This design was run with modified .lib files in place of the original ASAP7 PDK's. Gate delays, capacitances and power were changed (see the excerpt below), so these are not the results of the original ASAP7. The PDK's .lef, .gds and wire RC files are unchanged.

--- src/rtl/hazard_sequencer.sv ---
// Hazard detection and pipeline hold/flush control for the 5-stage MIPS core.
// Optional stall-cycle performance counter enabled by defining HAZARD_PERF_EN.
module hazard_sequencer #(
  parameter int unsigned MULDIV_LAT = 32
) (
  input  logic        clock,
  input  logic        reset_n,
  input  logic [4:0]  id_rs,
  input  logic [4:0]  id_rt,
  input  logic        id_uses_rt,
  input  logic        id_hilo_rd,
  input  logic        id_muldiv,
  input  logic        ex_mem_read,
  input  logic [4:0]  ex_rt,
  input  logic        ex_branch_taken,
  input  logic        ex_muldiv_start,
  input  logic        imem_ready,
  output logic        pc_en,
  output logic        ifid_en,
  output logic        ifid_flush,
  output logic        idex_flush,
  output logic        muldiv_busy,
  output logic [31:0] stall_count
);

  localparam int unsigned CNT_W = $clog2(MULDIV_LAT + 1);
  localparam logic [CNT_W-1:0] CntLoad = CNT_W'(MULDIV_LAT - 1);
  localparam logic [CNT_W-1:0] CntOne  = CNT_W'(1);

  typedef enum logic {StIdle, StBusy} state_e;

  state_e           state;
  logic [CNT_W-1:0] cnt;
  logic             busy_r;

  // Busy tracker: a start loads LAT-1 remaining cycles, a start while busy restarts.
  always_ff @(posedge clock or negedge reset_n) begin
    if (!reset_n) begin
      state  <= StIdle;
      cnt    <= '0;
      busy_r <= 1'b0;
    end else begin
      unique case (state)
        StIdle: begin
          if (ex_muldiv_start) begin
            state  <= StBusy;
            cnt    <= CntLoad;
            busy_r <= 1'b1;
          end
        end
        StBusy: begin
          if (ex_muldiv_start) begin
            cnt <= CntLoad;
          end else if (cnt == CntOne) begin
            state  <= StIdle;
            cnt    <= '0;
            busy_r <= 1'b0;
          end else begin
            cnt <= cnt - CntOne;
          end
        end
        default: begin
          state  <= StIdle;
          cnt    <= '0;
          busy_r <= 1'b0;
        end
      endcase
    end
  end

  assign muldiv_busy = busy_r;

  logic hz_lu;
  logic hz_md;
  logic hz_im;

  // A load targeting $zero never produces a value, so it cannot create a dependency.
  assign hz_lu = ex_mem_read && (ex_rt != 5'd0) &&
                 ((ex_rt == id_rs) || (id_uses_rt && (ex_rt == id_rt)));
  assign hz_md = busy_r && (id_hilo_rd || id_muldiv);
  assign hz_im = !imem_ready;

  always_comb begin
    pc_en      = 1'b1;
    ifid_en    = 1'b1;
    ifid_flush = 1'b0;
    idex_flush = 1'b0;
    if (!reset_n) begin
      pc_en      = 1'b0;
      ifid_en    = 1'b0;
      ifid_flush = 1'b1;
      idex_flush = 1'b1;
    end else if (ex_branch_taken) begin
      // Redirect wins over every stall: both younger instructions are squashed.
      ifid_flush = 1'b1;
      idex_flush = 1'b1;
    end else if (hz_lu || hz_md) begin
      pc_en      = 1'b0;
      ifid_en    = 1'b0;
      idex_flush = 1'b1;
    end else if (hz_im) begin
      pc_en      = 1'b0;
      ifid_flush = 1'b1;
    end
  end

`ifdef HAZARD_PERF_EN
  logic [31:0] stall_cnt_r;

  always_ff @(posedge clock or negedge reset_n) begin
    if (!reset_n) begin
      stall_cnt_r <= '0;
    end else if (!pc_en && (stall_cnt_r != 32'hFFFF_FFFF)) begin
      stall_cnt_r <= stall_cnt_r + 32'd1;
    end
  end

  assign stall_count = stall_cnt_r;
`else
  assign stall_count = 32'h0;
`endif

`ifndef SYNTHESIS
  a_flush_implies_en: assert property (@(posedge clock) disable iff (!reset_n)
    ifid_flush |-> ifid_en);
  a_busy_has_count: assert property (@(posedge clock) disable iff (!reset_n)
    muldiv_busy |-> (cnt != '0));
  a_idle_not_busy: assert property (@(posedge clock) disable iff (!reset_n)
    (state == StIdle) |-> !muldiv_busy);
`endif

endmodule

--- config.mk ---
export PLATFORM = asap7
export DESIGN_NAME = hazard_sequencer
export DESIGN_NICKNAME = d
export VERILOG_FILES = /design/src/rtl/hazard_sequencer.sv
export SDC_FILE = /design/constraint.sdc
export NUM_CORES = 1
export LEC_CHECK = 0
export BC_NLDM_LIB_FILES = /design/modified/asap7sc7p5t_AO_RVT_FF_nldm_211120.lib /design/modified/asap7sc7p5t_INVBUF_RVT_FF_nldm_220122.lib /design/modified/asap7sc7p5t_OA_RVT_FF_nldm_211120.lib /design/modified/asap7sc7p5t_SIMPLE_RVT_FF_nldm_211120.lib /design/modified/asap7sc7p5t_SEQ_RVT_FF_nldm_220123.lib
export BUFFER_PORTS_ARGS = -buffer_cell BUFx2_ASAP7_75t_R
export CORE_MARGIN = 2.5
export CORE_UTILIZATION = 43
export CORNER = BC
export DETAILED_ROUTE_END_ITERATION = 16
export PLACE_DENSITY = 0.8
export SLEW_MARGIN = 20
export SYNTH_ARGS = -nofsm -noshare
export SYNTH_HDL_FRONTEND = slang
export SYNTH_SLANG_ARGS = --single-unit
export TNS_END_PERCENT = 1
--- constraint.sdc ---
# times in ps, capacitances in fF
create_clock -name clock -period 170 [get_ports clock]
set_clock_uncertainty 10 [all_clocks]
set_input_delay 34 -clock clock [delete_from_list [all_inputs] [get_ports clock]]
set_output_delay 34 -clock clock [all_outputs]
set_load 1 [all_outputs]
--- asap7_excerpts/config.mk ---
# Excerpt of asap7/config.mk
# A value set with ?= is a default, which the design's own settings replace.
export DONT_USE_CELLS          = *x1p*_ASAP7* *xp*_ASAP7*
export DONT_USE_CELLS          += SDF* ICG*
export IO_PLACER_H             ?= M4
export IO_PLACER_V             ?= M5
export PLACE_DENSITY ?= 0.60
export MIN_ROUTING_LAYER       ?= M2
export MIN_CLK_ROUTING_LAYER   ?= M4
export MAX_ROUTING_LAYER       ?= M7
--- asap7_excerpts/tech.lef ---
# Excerpt of asap7/lef/asap7_tech_1x_201209.lef
LAYER M2
  TYPE ROUTING ;
  DIRECTION HORIZONTAL ;
  WIDTH 0.018 ;
  PITCH 0.045 0.036 ;
END M2
LAYER M3
  TYPE ROUTING ;
  DIRECTION VERTICAL ;
  PITCH 0.036 ;
  WIDTH 0.018 ;
END M3
LAYER M4
  TYPE ROUTING ;
  DIRECTION HORIZONTAL ;
  PITCH 0.048 ;
  WIDTH 0.024 ;
END M4
LAYER M5
  TYPE ROUTING ;
  DIRECTION VERTICAL ;
  PITCH 0.048 ;
  WIDTH 0.024 ;
END M5
LAYER M6
  TYPE ROUTING ;
  DIRECTION HORIZONTAL ;
  PITCH 0.064 ;
  WIDTH 0.032 ;
END M6
LAYER M7
  TYPE ROUTING ;
  DIRECTION VERTICAL ;
  PITCH 0.064 ;
  WIDTH 0.032 ;
  TYPE ROUTING ;
  DIRECTION VERTICAL ;
END M7
# Excerpt of asap7/lef/asap7sc7p5t_28_R_1x_220121a.lef
SITE asap7sc7p5t
  CLASS CORE ;
  SIZE 0.054 BY 0.270 ;
END asap7sc7p5t
--- asap7_excerpts/setRC.tcl ---
# Excerpt of asap7/setRC.tcl
# kohm/um and fF/um, for estimates until the routed wires are extracted.
set_layer_rc -layer M2 -resistance 4.62311E-02 -capacitance 1.84542E-01
set_layer_rc -layer M3 -resistance 3.63251E-02 -capacitance 1.53955E-01
set_layer_rc -layer M4 -resistance 2.03083E-02 -capacitance 1.89434E-01
set_layer_rc -layer M5 -resistance 1.93005E-02 -capacitance 1.71593E-01
set_layer_rc -layer M6 -resistance 1.18619E-02 -capacitance 1.76146E-01
set_layer_rc -layer M7 -resistance 1.25311E-02 -capacitance 1.47030E-01
set_wire_rc -signal -resistance 3.23151E-02 -capacitance 1.73323E-01
set_wire_rc -clock -resistance 5.13971E-02 -capacitance 1.44549E-01
--- asap7_excerpts/modified/cells.lib ---
/* modified .lib: these are not the original PDK's values */
/* An excerpt, not the whole library; the values are the modified ones that the flow read. Cells:
   for some kinds of gate, the type with the most total area after synthesis of the first run. Some
   cells of the worst setup path after synthesis of the first run are included. Some of that path's
   arcs have their delay table, with only the index points near the path's slews and loads. Of an
   arc's conditions, only those that set its delay on the path are kept. Further tables are
   examples, with their first few index points only. All files have the units and conditions of the
   first. Everything else is left out. */
/* /design/modified/asap7sc7p5t_AO_RVT_FF_nldm_211120.lib (modified) */
library (asap7sc7p5t_AO_RVT_FF_nldm_211120) {
  delay_model : table_lookup;
  capacitive_load_unit (1,ff);
  leakage_power_unit : "1pW";
  time_unit : "1ps";
  voltage_unit : "1V";
  nom_voltage : 0.77;
  lu_table_template (delay_template_7x7_x1) {
    variable_1 : input_net_transition;
    variable_2 : total_output_net_capacitance;
  }
  cell (AO221x2_ASAP7_75t_R) {
    area : 0.16038;
    leakage_power () {
      value : 104.412;
    }
    pin (Y) {
      direction : output;
      function : "(A1 * A2) + (B1 * B2) + (C)";
      max_capacitance : 92.16;
      timing () {
        related_pin : "C";
        timing_sense : positive_unate;
        timing_type : combinational;
        when : "(A1 * !A2 * !B1 * !B2)";
        cell_rise (delay_template_7x7_x1) {
          index_1 ("10, 20");
          index_2 ("1.44, 2.88, 5.76");
          values ( \
            "13.0303, 14.8712, 18.1009", \
            "15.294, 17.1233, 20.3033" \
          );
        }
      }
    }
    pin (A1) {
      direction : input;
      capacitance : 0.649691;
      rise_capacitance : 0.640702;
      fall_capacitance : 0.649691;
    }
    pin (A2) {
      direction : input;
      capacitance : 0.606892;
      rise_capacitance : 0.604293;
      fall_capacitance : 0.606892;
    }
    pin (B1) {
      direction : input;
      capacitance : 0.70758;
      rise_capacitance : 0.707471;
      fall_capacitance : 0.70758;
    }
    pin (B2) {
      direction : input;
      capacitance : 0.666042;
      rise_capacitance : 0.666042;
      fall_capacitance : 0.660227;
    }
    pin (C) {
      direction : input;
      capacitance : 0.662158;
      rise_capacitance : 0.65311;
      fall_capacitance : 0.662158;
    }
  }
}
/* /design/modified/asap7sc7p5t_INVBUF_RVT_FF_nldm_220122.lib (modified) */
library (asap7sc7p5t_INVBUF_RVT_FF_nldm_211120) {
  lu_table_template (delay_template_7x7_x1) {
    variable_1 : input_net_transition;
    variable_2 : total_output_net_capacitance;
  }
  power_lut_template (power_template_7x7_x1) {
    variable_1 : input_transition_time;
    variable_2 : total_output_net_capacitance;
  }
  cell (BUFx2_ASAP7_75t_R) {
    area : 0.0729;
    leakage_power () {
      value : 118.291;
    }
    pin (Y) {
      direction : output;
      function : "A";
      max_capacitance : 92.16;
      timing () {
        related_pin : "A";
        timing_sense : positive_unate;
        timing_type : combinational;
        cell_rise (delay_template_7x7_x1) {
          index_1 ("5, 10, 20");
          index_2 ("1.44, 2.88");
          values ( \
            "9.75308, 11.5108", \
            "10.925, 12.6782", \
            "13.0019, 14.7442" \
          );
        }
      }
      internal_power () {
        related_pin : "A";
        rise_power (power_template_7x7_x1) {
          index_1 ("5, 10, 20");
          index_2 ("1.44, 2.88");
          values ( \
            "0.335707, 0.351028", \
            "0.325659, 0.338999", \
            "0.317127, 0.326447" \
          );
        }
      }
    }
    pin (A) {
      direction : input;
      capacitance : 0.582812;
      rise_capacitance : 0.582812;
      fall_capacitance : 0.582473;
    }
  }
  cell (INVx1_ASAP7_75t_R) {
    area : 0.04374;
    leakage_power () {
      value : 51.2074;
    }
    pin (Y) {
      direction : output;
      function : "!A";
      max_capacitance : 46.08;
      timing () {
        related_pin : "A";
        timing_sense : negative_unate;
        timing_type : combinational;
        cell_rise (delay_template_7x7_x1) {
          index_1 ("5, 10, 20");
          index_2 ("0.72, 1.44");
          values ( \
            "5.3025, 7.31871", \
            "6.81146, 9.03558", \
            "8.94693, 11.9012" \
          );
        }
      }
    }
    pin (A) {
      direction : input;
      capacitance : 0.738413;
      rise_capacitance : 0.738372;
      fall_capacitance : 0.738413;
    }
  }
}
/* /design/modified/asap7sc7p5t_OA_RVT_FF_nldm_211120.lib (modified) */
library (asap7sc7p5t_OA_RVT_FF_nldm_211120) {
  lu_table_template (delay_template_7x7_x1) {
    variable_1 : input_net_transition;
    variable_2 : total_output_net_capacitance;
  }
  cell (OA21x2_ASAP7_75t_R) {
    area : 0.10206;
    leakage_power () {
      value : 112.473;
    }
    pin (Y) {
      direction : output;
      function : "(A1 * B) + (A2 * B)";
      max_capacitance : 92.16;
      timing () {
        related_pin : "A1";
        timing_sense : positive_unate;
        timing_type : combinational;
        cell_rise (delay_template_7x7_x1) {
          index_1 ("5, 10");
          index_2 ("1.44, 2.88");
          values ( \
            "11.2039, 13.0166", \
            "12.2508, 14.064" \
          );
        }
      }
    }
    pin (A1) {
      direction : input;
      capacitance : 0.531787;
      rise_capacitance : 0.524703;
      fall_capacitance : 0.531787;
    }
    pin (A2) {
      direction : input;
      capacitance : 0.557701;
      rise_capacitance : 0.557701;
      fall_capacitance : 0.557642;
    }
    pin (B) {
      direction : input;
      capacitance : 0.547236;
      rise_capacitance : 0.547236;
      fall_capacitance : 0.541157;
    }
  }
}
/* /design/modified/asap7sc7p5t_SIMPLE_RVT_FF_nldm_211120.lib (modified) */
library (asap7sc7p5t_SIMPLE_RVT_FF_nldm_250407) {
  lu_table_template (delay_template_7x7) {
    variable_1 : input_net_transition;
    variable_2 : total_output_net_capacitance;
  }
  power_lut_template (power_template_7x7) {
    variable_1 : input_transition_time;
    variable_2 : total_output_net_capacitance;
  }
  cell (AND3x1_ASAP7_75t_R) {
    area : 0.08748;
    cell_leakage_power : 70.2857;
    leakage_power () {
      value : 70.2857;
    }
    pin (Y) {
      direction : output;
      function : "(A * B * C)";
      max_capacitance : 46.08;
    }
    pin (A) {
      direction : input;
      capacitance : 0.54879;
      rise_capacitance : 0.548034;
      fall_capacitance : 0.54879;
    }
    pin (B) {
      direction : input;
      capacitance : 0.514455;
      rise_capacitance : 0.514455;
      fall_capacitance : 0.505072;
    }
    pin (C) {
      direction : input;
      capacitance : 0.54215;
      rise_capacitance : 0.54215;
      fall_capacitance : 0.532122;
    }
  }
  cell (AND4x1_ASAP7_75t_R) {
    area : 0.10206;
    pin (Y) {
      direction : output;
      function : "(A * B * C * D)";
      max_capacitance : 46.08;
      timing () {
        related_pin : "C";
        timing_sense : positive_unate;
        timing_type : combinational;
        cell_rise (delay_template_7x7) {
          index_1 ("10, 20");
          index_2 ("0.72, 1.44");
          values ( \
            "25.2768, 28.5982", \
            "26.9289, 30.2418" \
          );
        }
      }
    }
    pin (A) {
      direction : input;
      capacitance : 0.552376;
      rise_capacitance : 0.551366;
      fall_capacitance : 0.552376;
    }
    pin (B) {
      direction : input;
      capacitance : 0.515642;
      rise_capacitance : 0.515642;
      fall_capacitance : 0.506785;
    }
    pin (C) {
      direction : input;
      capacitance : 0.514173;
      rise_capacitance : 0.514173;
      fall_capacitance : 0.504531;
    }
    pin (D) {
      direction : input;
      capacitance : 0.529247;
      rise_capacitance : 0.529247;
      fall_capacitance : 0.518992;
    }
  }
  cell (NAND2x1_ASAP7_75t_R) {
    area : 0.08748;
    cell_leakage_power : 83.246;
    leakage_power () {
      value : 83.246;
    }
    pin (Y) {
      direction : output;
      function : "(!A) + (!B)";
      max_capacitance : 46.08;
      timing () {
        related_pin : "B";
        timing_sense : negative_unate;
        timing_type : combinational;
        cell_rise (delay_template_7x7) {
          index_1 ("10, 20");
          index_2 ("1.44, 2.88, 5.76");
          values ( \
            "9.12308, 12.779, 19.8991", \
            "11.8128, 15.8836, 23.0169" \
          );
        }
      }
    }
    pin (A) {
      direction : input;
      capacitance : 0.863184;
      rise_capacitance : 0.863184;
      fall_capacitance : 0.836248;
    }
    pin (B) {
      direction : input;
      capacitance : 0.86444;
      rise_capacitance : 0.863152;
      fall_capacitance : 0.86444;
    }
  }
  cell (NOR2x1_ASAP7_75t_R) {
    area : 0.08748;
    cell_leakage_power : 59.176;
    leakage_power () {
      value : 59.176;
    }
    pin (Y) {
      direction : output;
      function : "(!A * !B)";
      max_capacitance : 46.08;
      timing () {
        related_pin : "A";
        timing_sense : negative_unate;
        timing_type : combinational;
        cell_rise (delay_template_7x7) {
          index_1 ("5, 10, 20");
          index_2 ("0.72, 1.44, 2.88");
          values ( \
            "4.53052, 5.7919, 8.25898", \
            "5.3443, 6.64594, 9.12536", \
            "6.39271, 7.94462, 10.6997" \
          );
        }
      }
    }
    pin (A) {
      direction : input;
      capacitance : 1.26375;
      rise_capacitance : 1.22119;
      fall_capacitance : 1.26375;
    }
    pin (B) {
      direction : input;
      capacitance : 1.28086;
      rise_capacitance : 1.28086;
      fall_capacitance : 1.27859;
    }
  }
  cell (OR2x4_ASAP7_75t_R) {
    area : 0.11664;
    cell_leakage_power : 180.791;
    leakage_power () {
      value : 180.791;
    }
    pin (Y) {
      direction : output;
      function : "(A) + (B)";
      max_capacitance : 184.32;
    }
    pin (A) {
      direction : input;
      capacitance : 0.515714;
      rise_capacitance : 0.504706;
      fall_capacitance : 0.515714;
    }
    pin (B) {
      direction : input;
      capacitance : 0.514731;
      rise_capacitance : 0.514731;
      fall_capacitance : 0.514213;
    }
  }
  cell (OR5x1_ASAP7_75t_R) {
    area : 0.11664;
    pin (Y) {
      direction : output;
      function : "(A) + (B) + (C) + (D) + (E)";
      max_capacitance : 46.08;
      timing () {
        related_pin : "E";
        timing_sense : positive_unate;
        timing_type : combinational;
        cell_fall (delay_template_7x7) {
          index_1 ("5, 10");
          index_2 ("0.72, 1.44");
          values ( \
            "31.1932, 34.3366", \
            "32.0205, 35.156" \
          );
        }
      }
    }
    pin (A) {
      direction : input;
      capacitance : 0.510606;
      rise_capacitance : 0.510606;
      fall_capacitance : 0.508892;
    }
    pin (B) {
      direction : input;
      capacitance : 0.47023;
      rise_capacitance : 0.459976;
      fall_capacitance : 0.47023;
    }
    pin (C) {
      direction : input;
      capacitance : 0.468427;
      rise_capacitance : 0.457674;
      fall_capacitance : 0.468427;
    }
    pin (D) {
      direction : input;
      capacitance : 0.468792;
      rise_capacitance : 0.457205;
      fall_capacitance : 0.468792;
    }
    pin (E) {
      direction : input;
      capacitance : 0.505484;
      rise_capacitance : 0.493159;
      fall_capacitance : 0.505484;
    }
  }
  cell (TIEHIx1_ASAP7_75t_R) {
    area : 0.04374;
    cell_leakage_power : 0.735119;
    leakage_power () {
      value : 0.735119;
    }
    pin (H) {
      direction : output;
      function : "1";
    }
  }
  cell (XOR2x2_ASAP7_75t_R) {
    area : 0.16038;
    cell_leakage_power : 116.713;
    leakage_power () {
      value : 116.713;
    }
    pin (Y) {
      direction : output;
      function : "(A * !B) + (!A * B)";
      max_capacitance : 92.16;
      timing () {
        related_pin : "A";
        timing_sense : non_unate;
        timing_type : combinational;
        cell_rise (delay_template_7x7) {
          index_1 ("5, 10");
          index_2 ("1.44, 2.88, 5.76");
          values ( \
            "14.7867, 16.4416, 19.2587", \
            "15.7259, 17.3835, 20.2" \
          );
        }
      }
      internal_power () {
        related_pin : "B";
        rise_power (power_template_7x7) {
          index_1 ("5, 10");
          index_2 ("1.44, 2.88");
          values ( \
            "2.00843, 2.02941", \
            "1.98941, 2.01463" \
          );
        }
      }
    }
    pin (A) {
      direction : input;
      capacitance : 0.876327;
      rise_capacitance : 0.808473;
      fall_capacitance : 0.876327;
    }
    pin (B) {
      direction : input;
      capacitance : 0.951931;
      rise_capacitance : 0.951931;
      fall_capacitance : 0.946176;
    }
  }
}
/* /design/modified/asap7sc7p5t_SEQ_RVT_FF_nldm_220123.lib (modified) */
library (asap7sc7p5t_SEQ_RVT_FF_nldm_220123) {
  lu_table_template (delay_template_7x7) {
    variable_1 : input_net_transition;
    variable_2 : total_output_net_capacitance;
  }
  power_lut_template (passive_power_template_7x1) {
    variable_1 : input_transition_time;
  }
  cell (DFFASRHQNx1_ASAP7_75t_R) {
    area : 0.37908;
    leakage_power () {
      value : 144.91;
    }
    pin (QN) {
      direction : output;
      function : "IQN";
      max_capacitance : 46.08;
      timing () {
        related_pin : "CLK";
        timing_sense : non_unate;
        timing_type : rising_edge;
        cell_rise (delay_template_7x7) {
          index_1 ("5, 10, 20");
          index_2 ("0.72, 1.44, 2.88");
          values ( \
            "35.4661, 38.8568, 44.4532", \
            "36.9206, 40.321, 45.9201", \
            "39.5201, 42.9208, 48.5195" \
          );
        }
      }
    }
    pin (CLK) {
      direction : input;
      capacitance : 0.553467;
      rise_capacitance : 0.553467;
      fall_capacitance : 0.553254;
      internal_power () {
        when : "(!D * !RESETN * !SETN * !QN)";
        rise_power (passive_power_template_7x1) {
          index_1 ("5, 10");
          values ( \
            "0.38133, 0.375812" \
          );
        }
      }
    }
    pin (D) {
      direction : input;
      capacitance : 0.685772;
      rise_capacitance : 0.685772;
      fall_capacitance : 0.682562;
    }
    pin (RESETN) {
      direction : input;
      capacitance : 0.8832;
      rise_capacitance : 0.8832;
      fall_capacitance : 0.880333;
    }
    pin (SETN) {
      direction : input;
      capacitance : 1.28091;
      rise_capacitance : 1.27832;
      fall_capacitance : 1.28091;
    }
    ff (IQN,IQNN) {
      clear : "!SETN";
      clocked_on : "CLK";
      next_state : "!D";
      preset : "!RESETN";
    }
  }
}
Results with the modified .lib:
==> Cells and area after synthesis of the first run, for the excerpt's cell types <==
{ "synth_cells_by_type": {"columns": ["lib_cell", "n", "total_area_um2"], "rows": [
  ["DFFASRHQNx1", 8, 3.033],
  ["BUFx2", 32, 2.333],
  ["XOR2x2", 13, 2.085],
  ["NAND2x1", 7, 0.612],
  ["AND3x1", 6, 0.525],
  ["OA21x2", 5, 0.510],
  ["AND4x1", 3, 0.306],
  ["INVx1", 6, 0.262],
  ["OR2x4", 2, 0.233],
  ["OR5x1", 2, 0.233],
  ["AO221x2", 1, 0.160],
  ["NOR2x1", 1, 0.087],
  ["TIEHIx1", 1, 0.044],
  ["types not in the excerpt (8)", 13, 1.371],
  ["total", 100, 11.795]
]} }

==> Worst setup path after synthesis of the first run, arc by arc <==
OpenSTA, ideal clock, no wires.
{ "synth_path_start": {"kind": "input port to output port", "port_arrival_ps": 34.0} }
{ "synth_path_arcs": {"columns": ["lib_cell", "pins", "edge_in_out", "input_transition_ps", "output_load_fF", "cell_delay_ps"], "rows": [
  ["OR5x1", "E to Y", "fall to fall", 0.0, 0.86, 31.0],
  ["NAND2x1", "B to Y", "fall to rise", 12.0, 2.61, 12.7],
  ["AND4x1", "C to Y", "rise to rise", 18.6, 0.65, 26.4],
  ["AO221x2", "C to Y", "rise to rise", 11.6, 1.00, 12.8]
]} }
{ "synth_path_end": {"arrival_time_ps": 116.9, "required_time_ps": 126.0, "setup_slack_ps": 9.1} }

Results with the modified .lib:
==> flow_metrics.env, run 1 <==
export IMPL_pin_count=61
export IMPL_grt_ovfl_total=0
export IMPL_r2r_cells=4
export IMPL_p_total_w=0.000229
export IMPL_cap_viol_max_count=0
export IMPL_drc_errors=0
export IMPL_r2r_slack_ps=19
export IMPL_diodes=0
export IMPL_crit_buf_inv=2
export IMPL_fp_dieArea_um2=105
export IMPL_grtUsageTotal_pct=3.80
export IMPL_cts_hold_fix_buffers=0
export IMPL_p_seq_share_pct=31.6
export IMPL_r2r_start="cnt[2]"
export IMPL_crit_reg2reg_capture="cnt[5]"
export IMPL_crit_chain="BUFx6f > OR5x1 > NAND2x1 > AND4x1 > AO221x2 > BUFx3"
export IMPL_p_int_w=0.000173
export IMPL_cp_startpoint="ex_rt[0]"
export IMPL_cts_tree="done"
export IMPL_place_inst=177
export IMPL_dp_hpwl_um=307
export IMPL_final_cell_mix="TIELOx1 (32), BUFx2 (23), XOR2x2 (13), BUFx3 (13)"
export IMPL_cp_slowest_cell="OR5x1"
export IMPL_cts_sinks=8
export IMPL_num_rows=18
export IMPL_endpoint="pc_en"
export IMPL_insertion_delay_ps=20
export IMPL_setup_viol_count_final=3
export IMPL_htreeDepth=1
export IMPL_crit_required_ps=126
export IMPL_worstSetupStartpointType="primary input"
export IMPL_numCtsBuffers=3
export IMPL_antenna_left=0
export IMPL_cp_slowest_stage_delay_ps=32
export IMPL_routed_wl_um=332
export IMPL_clock_power_share_pct=25.5
export IMPL_wire_per_inst_um=1.81
export IMPL_fin_crit_ps=176
export IMPL_violations="negative setup slack"
export IMPL_synth_ff_type="DFFASRHQNx1"
export IMPL_critical_path_depth=6
export IMPL_hold_viol_final=0
export IMPL_path_clk_slew_ps=8
export IMPL_finalNonFillerCells=183
export IMPL_route_m3_wl_um=123
export IMPL_sw_frac_of_total_pct=24.5
export IMPL_avgSynthCellArea_um2=0.118
export IMPL_yosysUniqueCellTypes=21
export IMPL_final_max_slew_viol_count=0
export IMPL_peakVddDrop_v=0.00545
export IMPL_synth_cells=100
export IMPL_timing_fmax_mhz=5670
export IMPL_ys_seq_elements=8
export IMPL_async_flop_share_pct=100
export IMPL_critical_path_class="primary input to output pin"
export IMPL_worstPathArrival_ps=132
export IMPL_tightest_slew_ps=48.1
export IMPL_fin_area_um2=15.8
export IMPL_core_um2=25.2
export IMPL_vias=862
export IMPL_cp_max_fo=3
export IMPL_place_area_um2=14.8
export IMPL_nets=173
export IMPL_final_common_cell="TIELOx1"
export IMPL_port_buffers=28
export IMPL_crit_family="simple AND/OR/NAND/NOR gates"
export IMPL_period_share_pct=104
export IMPL_synth_seq_area_share_pct=25.7
export IMPL_grt_pass1_vias=946
export IMPL_setup_slack_ps=-6.32
export IMPL_wl_m2_um=100
export IMPL_yosys_warnings=1
export IMPL_drive_gt1_share_pct=45.6
export IMPL_dr_first_iter_drc_count=9
export IMPL_routed_wl_m4_um=51
export IMPL_die_x_um=10.2
export IMPL_grt_max_degree=9
export IMPL_rsz0062_at_grt="true"
export IMPL_syn2layout_area_growth_pct=33.7
export IMPL_die_y_um=10.2
export IMPL_power_leakage_nw=9.71
export IMPL_power_switching_w=0.0000563
export IMPL_syn_area_um2=11.8
export IMPL_status="finished, violations left"
export IMPL_hold_path_class="primary input to asynchronous set/reset pin"
export IMPL_critPathCaptureType="output pin"
export IMPL_powerDensity_nw_per_um2=14500
export IMPL_gp_congestion=0.468
export IMPL_grt_pass1_wl_um=479
export IMPL_cts_max_path_buffers=2
export IMPL_viasPerCell=4.71
export IMPL_slew_limit_headroom_pct=85.0
export IMPL_combPwrFrac_pct=42.9
export IMPL_initial_utilization_pct=46.8
export IMPL_drt_pass1_iter_count=2
export IMPL_cts_root_buf="BUFx2"
[logic make-up after synthesis]
kind of cell / Yosys count / share of synthesized area, %
XOR/XNOR: 15 / 20.4
other: 2 / 0.742
flip-flops: 8 / 25.7
buffers and inverters: 38 / 22.0
AO/OA/AOI/OAI: 10 / 9.39
AND/OR/NAND/NOR: 27 / 21.8
[area by class of cell]
class | count | area [µm²]
Fill cell | 174 | 9.42
Multi-Input combinational cell | 52 | 6.14
Timing Repair Buffer | 38 | 3.32
Sequential cell | 8 | 3.03
Tie cell | 40 | 1.75
Tap cell | 36 | 1.05
Inverter | 6 | 0.262
Clock buffer | 3 | 0.219
[routing by layer]
layer	global-route usage, %	part of all wire, %	up-vias
M7	0	0	-
M6	0	0	0
M5	3.88	17	0
M4	3.33	15	36
M3	6.31	37	73
M2	5.72	30	403
M1	-	-	350
[worst min path at each step]
stage	startpoint	to	slack, ps	cells past startpoint
2_1_floorplan	reset_n	cnt[0]	8	0
3_3_place_gp	state	state	26	1
3_5_place_dp	state	state	26	1
4_1_cts	reset_n	cnt[1]	10	2
5_1_grt	reset_n	cnt[1]	11	2
6_report	reset_n	muldiv_busy	10	2
[worst reg2reg max path: stages, from the launching register on]
cell,delay (ps)
DFFASRHQNx1,45
AND4x1,31
AND3x1,23
XNOR2x2,14
AND2x2,15
[power by group through the flow]
stage / sequential [W] / clock (W) / combinational [W]
after CTS: 0.0000724 / 0.0000591 / 0.0000909
after detailed placement: 0.0000735 / 0 / 0.0000882
final: 0.0000724 / 0.0000585 / 0.0000985
after global placement: 0.0000734 / 0 / 0.0000873
after floorplan: 0.0000738 / 0 / 0.0000750
after global routing: 0.0000725 / 0.0000620 / 0.000104
[what timing repair did]
item	CTS	global route
setup endpoints to repair	3	4
pin swaps	3	7
setup buffers	0	3
hold endpoints to repair	0	0
resized for setup	8	9
[cell usage after synthesis (all sizes together) (2+ instances only)]
cell / count / area [µm²]
XOR2: 13 / 2.08
AND2: 3 / 0.262
OR5: 2 / 0.233
AND4: 3 / 0.306
OAI21: 3 / 0.350
AND3: 6 / 0.525
OA21: 5 / 0.510
BUF: 32 / 2.33
NAND2: 7 / 0.612
OR2: 2 / 0.233
DFFASRHQN: 8 / 3.03
INV: 6 / 0.262
XNOR2: 2 / 0.321
[stage by stage]
step           hold slack (ps)  setup TNS (ps)  utilization [%]  setup WS, ps
2_1_floorplan             7.77               0                -          9.10
3_3_place_gp              25.8           -20.4             58.9         -12.5
3_5_place_dp              26.5           -22.6             58.9         -13.2
4_1_cts                   10.3           -18.3             60.4         -11.1
5_1_grt                   10.9           -23.4             62.6         -10.1
6_report                  10.4           -12.1             62.6         -6.32
[sequential cells by signal, summed over array words and instances (netlist names)]
signal and cells:
muldiv_busy 1, cnt 6, state 1
No activity file was read; power rests on OpenSTA's default activity.
==> run 2: changes to the inputs <==
==> constraint.sdc (replaced) <==
# times in ps, capacitances in fF
create_clock -name clock -period 190 [get_ports clock]
set_clock_uncertainty 10 [all_clocks]
set_input_delay 38 -clock clock [delete_from_list [all_inputs] [get_ports clock]]
set_output_delay 38 -clock clock [all_outputs]
set_load 1 [all_outputs]
Results with the modified .lib:
==> run 2 against run 1 <==
  * Wire length fell by 1.2%
  * Via count up 2.8%
  * Largest power group unchanged
  * The run now ends clean
  * Sequential power shrank 9.7%
==> flow_metrics.env, run 2 (synthesis gave the netlist of run 1 again) <==
export IMPL_power_leakage_nw=8.49
export IMPL_routed_wl_m4_um=57
export IMPL_rsz0062_at_grt="false"
export IMPL_sw_frac_of_total_pct=25.4
export IMPL_fp_dieArea_um2=105
export IMPL_nets=168
export IMPL_cap_viol_max_count=0
export IMPL_final_common_cell="TIELOx1"
export IMPL_pre_cts_ws_ps=-2.54
export IMPL_grt_ovfl_total=0
export IMPL_die_y_um=10.2
export IMPL_cts_max_path_buffers=2
export IMPL_pin_count=61
export IMPL_num_rows=18
export IMPL_insertion_delay_ps=21
export IMPL_vias=886
export IMPL_slew_limit_headroom_pct=85.5
export IMPL_crit_required_ps=142
export IMPL_grtUsageTotal_pct=3.55
export IMPL_drive_gt1_share_pct=43.7
export IMPL_diodes=0
export IMPL_core_um2=25.2
export IMPL_critical_path_class="primary input to output pin"
export IMPL_crit_buf_inv=3
export IMPL_period_share_pct=98.3
export IMPL_port_buffers=28
export IMPL_drt_pass1_iter_count=1
export IMPL_dp_hpwl_um=300
export IMPL_cp_slowest_cell="OR5x1"
export IMPL_crit_family="simple AND/OR/NAND/NOR gates"
export IMPL_route_m3_wl_um=116
export IMPL_initial_utilization_pct=46.8
export IMPL_worstSetupStartpointType="primary input"
export IMPL_antenna_left=0
export IMPL_cts_tree="done"
export IMPL_combPwrFrac_pct=40.1
export IMPL_power_switching_w=0.0000501
export IMPL_largest_reg_flops=6
export IMPL_setup_viol_count_final=0
export IMPL_peakVddDrop_v=0.00528
export IMPL_p_seq_share_pct=33.1
export IMPL_worstPathArrival_ps=139
export IMPL_place_area_um2=14.5
export IMPL_cts_root_buf="BUFx2"
export IMPL_cts_sinks=8
export IMPL_fin_crit_ps=187
export IMPL_fin_area_um2=15.0
export IMPL_gp_congestion=0.453
export IMPL_drc_errors=0
export IMPL_tightest_slew_ps=46.5
export IMPL_fin_util_pct=59.5
export IMPL_timing_fmax_mhz=5360
export IMPL_grt_pass1_wl_um=445
export IMPL_die_x_um=10.2
export IMPL_hold_path_class="primary input to asynchronous set/reset pin"
export IMPL_status="finished, final reports clean"
export IMPL_htreeDepth=1
export IMPL_crit_chain="BUFx2 > BUFx3 > XOR2x2 > OR5x1 > OA21x2 > AO221x2 > BUFx3"
export IMPL_fill_cells=149
export IMPL_p_total_w=0.000197
export IMPL_wire_per_inst_um=1.84
export IMPL_dr_first_iter_drc_count=0
export IMPL_cp_slowest_stage_delay_ps=31
export IMPL_powerDensity_nw_per_um2=13200
export IMPL_cp_max_fo=4
export IMPL_critPathCaptureType="output pin"
export IMPL_p_int_w=0.000147
export IMPL_grt_max_degree=15
export IMPL_clock_power_share_pct=26.8
export IMPL_routed_wl_um=328
export IMPL_numCtsBuffers=3
export IMPL_grt_pass1_vias=883
export IMPL_largest_register="cnt"
export IMPL_final_max_slew_viol_count=0
export IMPL_path_clk_slew_ps=8
export IMPL_setup_slack_ps=3.28
export IMPL_syn2layout_area_growth_pct=27.1
export IMPL_viasPerCell=4.98
export IMPL_hold_viol_final=0
export IMPL_final_cell_mix="TIELOx1 (32), BUFx2 (27), XOR2x2 (13)"
export IMPL_wl_m2_um=96
export IMPL_path_common_cell="BUFx3"
## run 2: through the flow
| step | hold WS, ps | cells | TNS, ps |
|---|---|---|---|
| 4_1_cts | 4.92 | 178 | 0 |
| 3_3_place_gp | 26.0 | 173 | -0.552 |
| 2_1_floorplan | 11.8 | 138 | 0 |
| 3_5_place_dp | 27.1 | 173 | -2.54 |
| 5_1_grt | 4.60 | 178 | 0 |
| 6_report | 4.61 | 178 | 0 |
## run 2: final timing paths
path                            startpoint      to  slack, ps  cells past startpoint
max                               ex_rt[1]   pc_en          3                      7
min                                reset_n  cnt[1]          5                      1
max reg2reg                         cnt[1]  cnt[5]         36                      4
min reg2reg                          state   state         27                      1
max in group asynchronous          reset_n  cnt[4]        154                      1
min in group clock         ex_muldiv_start  cnt[0]         23                      2
## run 2: layer usage
metal	GRT usage, %	vias up	share of wire [%]
M7	0	-	0
M4	3.37	44	17
M1	-	342	-
M2	5.43	417	29
M5	3.48	0	18
M6	0	0	0
M3	5.71	83	35
## run 2: power by group through the flow
stage	sequential, W	clock, W	combinational [W]
finish	0.0000654	0.0000528	0.0000792
global route	0.0000654	0.0000554	0.0000831
CTS	0.0000653	0.0000537	0.0000759
detailed placement	0.0000664	0	0.0000739
global placement	0.0000663	0	0.0000729
floorplan	0.0000660	0	0.0000671
## run 2: final cells by class
cell class	instances	area [µm²]	area share, %
Tie cell	40	1.75	11.7
Timing Repair Buffer	33	2.60	17.3
Inverter	6	0.262	1.75
Multi-Input combinational cell	52	6.08	40.6
Tap cell	36	1.05	7.00
Clock buffer	3	0.219	1.46
Sequential cell	8	3.03	20.2
## run 2: timing repair
item	CTS	global route
resized for setup	0	6
setup buffers	2	0
endpoints found under the setup margin	1	2
gates cloned	0	0
hold buffers	0	0
pin swaps	2	3
==> run 3: changes to the inputs <==
--- a/config.mk
+++ b/config.mk
@@ -12,6 +12,7 @@
 export CORNER = BC
 export DETAILED_ROUTE_END_ITERATION = 16
 export PLACE_DENSITY = 0.8
+export REMOVE_ABC_BUFFERS = 1
 export SLEW_MARGIN = 20
 export SYNTH_ARGS = -nofsm -noshare
 export SYNTH_HDL_FRONTEND = slang
--- a/constraint.sdc
+++ b/constraint.sdc
@@ -3,4 +3,4 @@
 set_clock_uncertainty 10 [all_clocks]
 set_input_delay 38 -clock clock [delete_from_list [all_inputs] [get_ports clock]]
 set_output_delay 38 -clock clock [all_outputs]
-set_load 1 [all_outputs]
+set_load 2 [all_outputs]
Results with the modified .lib:
==> run 3 against run 2 <==
  * Register-to-register slack is essentially flat
  * Die area stayed put
  * Fmax shrank 0.74%
  * Sequential share of layout area fell by 0.29 points
  * Clock power decreased by 1%
  * Via count fell by 1.8%
  * Design area up 1.5%
  * Critical endpoint unchanged
==> flow_metrics.env, run 3 (synthesis gave the netlist of run 1 again) <==
export IMPL_cts_sinks=8
export IMPL_fin_area_um2=15.2
export IMPL_num_rows=18
export IMPL_status="finished, final reports clean"
export IMPL_cts_root_buf="BUFx2"
export IMPL_die_y_um=10.2
export IMPL_powerDensity_nw_per_um2=13500
export IMPL_timing_fmax_mhz=5320
export IMPL_final_max_slew_viol_count=0
export IMPL_largest_reg_flops=6
export IMPL_peakVddDrop_v=0.00632
export IMPL_syn2layout_area_growth_pct=28.9
export IMPL_nets=168
export IMPL_drc_errors=0
export IMPL_critical_path_class="primary input to output pin"
export IMPL_htreeDepth=1
export IMPL_r2r_start="cnt[1]"
export IMPL_cts_tree="done"
export IMPL_cp_max_fo=4
export IMPL_routed_wl_m4_um=65
export IMPL_hold_viol_final=0
export IMPL_insertion_delay_ps=20
export IMPL_power_leakage_nw=8.79
export IMPL_wl_m2_um=95
export IMPL_fin_util_pct=60.4
export IMPL_fin_crit_ps=188
export IMPL_grt_max_degree=15
export IMPL_largest_register="cnt"
export IMPL_hold_path_class="primary input to asynchronous set/reset pin"
export IMPL_place_area_um2=14.6
export IMPL_grt_pass1_vias=919
export IMPL_port_buffers=28
export IMPL_p_total_w=0.000205
export IMPL_crit_required_ps=142
export IMPL_tightest_slew_ps=48.1
export IMPL_gp_congestion=0.458
export IMPL_antenna_left=0
export IMPL_slew_limit_headroom_pct=85.0
export IMPL_grt_pass1_wl_um=456
export IMPL_fin_setup_tns_ps=0
export IMPL_r2r_cells=4
export IMPL_period_share_pct=99.0
export IMPL_routed_wl_um=324
export IMPL_fp_dieArea_um2=105
export IMPL_pin_count=61
export IMPL_cts_hold_fix_buffers=0
export IMPL_cap_viol_max_count=0
export IMPL_cts_max_path_buffers=2
export IMPL_critPathCaptureType="output pin"
export IMPL_worstSetupStartpointType="primary input"
export IMPL_worstPathArrival_ps=140
export IMPL_path_clk_slew_ps=8
export IMPL_numCtsBuffers=3
export IMPL_cp_startpoint="ex_rt[0]"
export IMPL_final_common_cell="TIELOx1"
export IMPL_initial_utilization_pct=46.8
export IMPL_drt_pass1_iter_count=2
export IMPL_diodes=0
export IMPL_rsz0062_at_grt="true"
export IMPL_grtUsageTotal_pct=3.60
export IMPL_drive_gt1_share_pct=43.7
export IMPL_grt_ovfl_total=0
export IMPL_setup_viol_count_final=0
export IMPL_final_cell_mix="TIELOx1 (32), BUFx2 (26), XOR2x2 (13), DFFASRHQNx1 (8), TIEHIx1 (8)"
export IMPL_route_m3_wl_um=118
export IMPL_dp_hpwl_um=293
export IMPL_die_x_um=10.2
export IMPL_vias=870
export IMPL_dr_first_iter_drc_count=3
export IMPL_core_um2=25.2
export IMPL_wire_per_inst_um=1.82
export IMPL_viasPerCell=4.89
## run 3: cell types whose count changed in the layout (fill, tap and decap cells not counted)
cell / delta
BUFx2: -1
BUFx3: -1
BUFx12f: +1
BUFx4f: +1
## run 3: stage by stage
stage               instances  worst slack (ps)  hold slack [ps]
global route              178             -1.04             5.87
detailed placement        174             -1.84             26.3
floorplan                 106              19.8             11.8
global placement          174            -0.606             26.0
finish                    178              1.89             5.26
CTS                       178            0.0256             5.34
## run 3: path summary, 6_finish.rpt
check / endpoint / slack, ps
min: cnt[1] / 5
max: pc_en / 2
max in group asynchronous: cnt[2] / 154
max reg2reg: cnt[5] / 36
min in group clock: cnt[0] / 24
min reg2reg: state / 26
## run 3: area by class of cell
| class | count | area (µm²) |
|---|---|---|
| multi-input cells | 52 | 6.08 |
| tie cells | 40 | 1.75 |
| inverters | 6 | 0.262 |
| clock buffers | 3 | 0.219 |
| flip-flops and latches | 8 | 3.03 |
| repair buffers | 33 | 2.81 |
| fillers | 160 | 9.99 |
| well taps | 36 | 1.05 |
## run 3: worst max-delay path: stages
cell	delay (ps)
BUFx12f	7
OR5x1	32
NAND2x1	13
AND4x1	27
AO221x2	13
BUFx6f	9
## run 3: routing by layer
metal  share of wire (%)  track usage [%]
M2                    29             5.44
M3                    36             5.86
M4                    20             4.00
M5                    14             2.92
M6                     0                0
M7                     0                0
## run 3: what timing repair did
action | in CTS | in global routing
cloned | 0 | 0
pin swaps | 3 | 3
setup buffers | 1 | 0
resized for setup | 6 | 4
setup endpoints to repair | 1 | 1
## run 3: report_power, final
| part | switching [W] | total, W | leakage [nW] | internal, W |
|---|---|---|---|---|
| registers | 0.00000248 | 0.0000654 | 0.761 | 0.0000629 |
| clock network | 0.0000205 | 0.0000521 | 0.177 | 0.0000316 |
| logic | 0.0000320 | 0.0000874 | 7.85 | 0.0000554 |
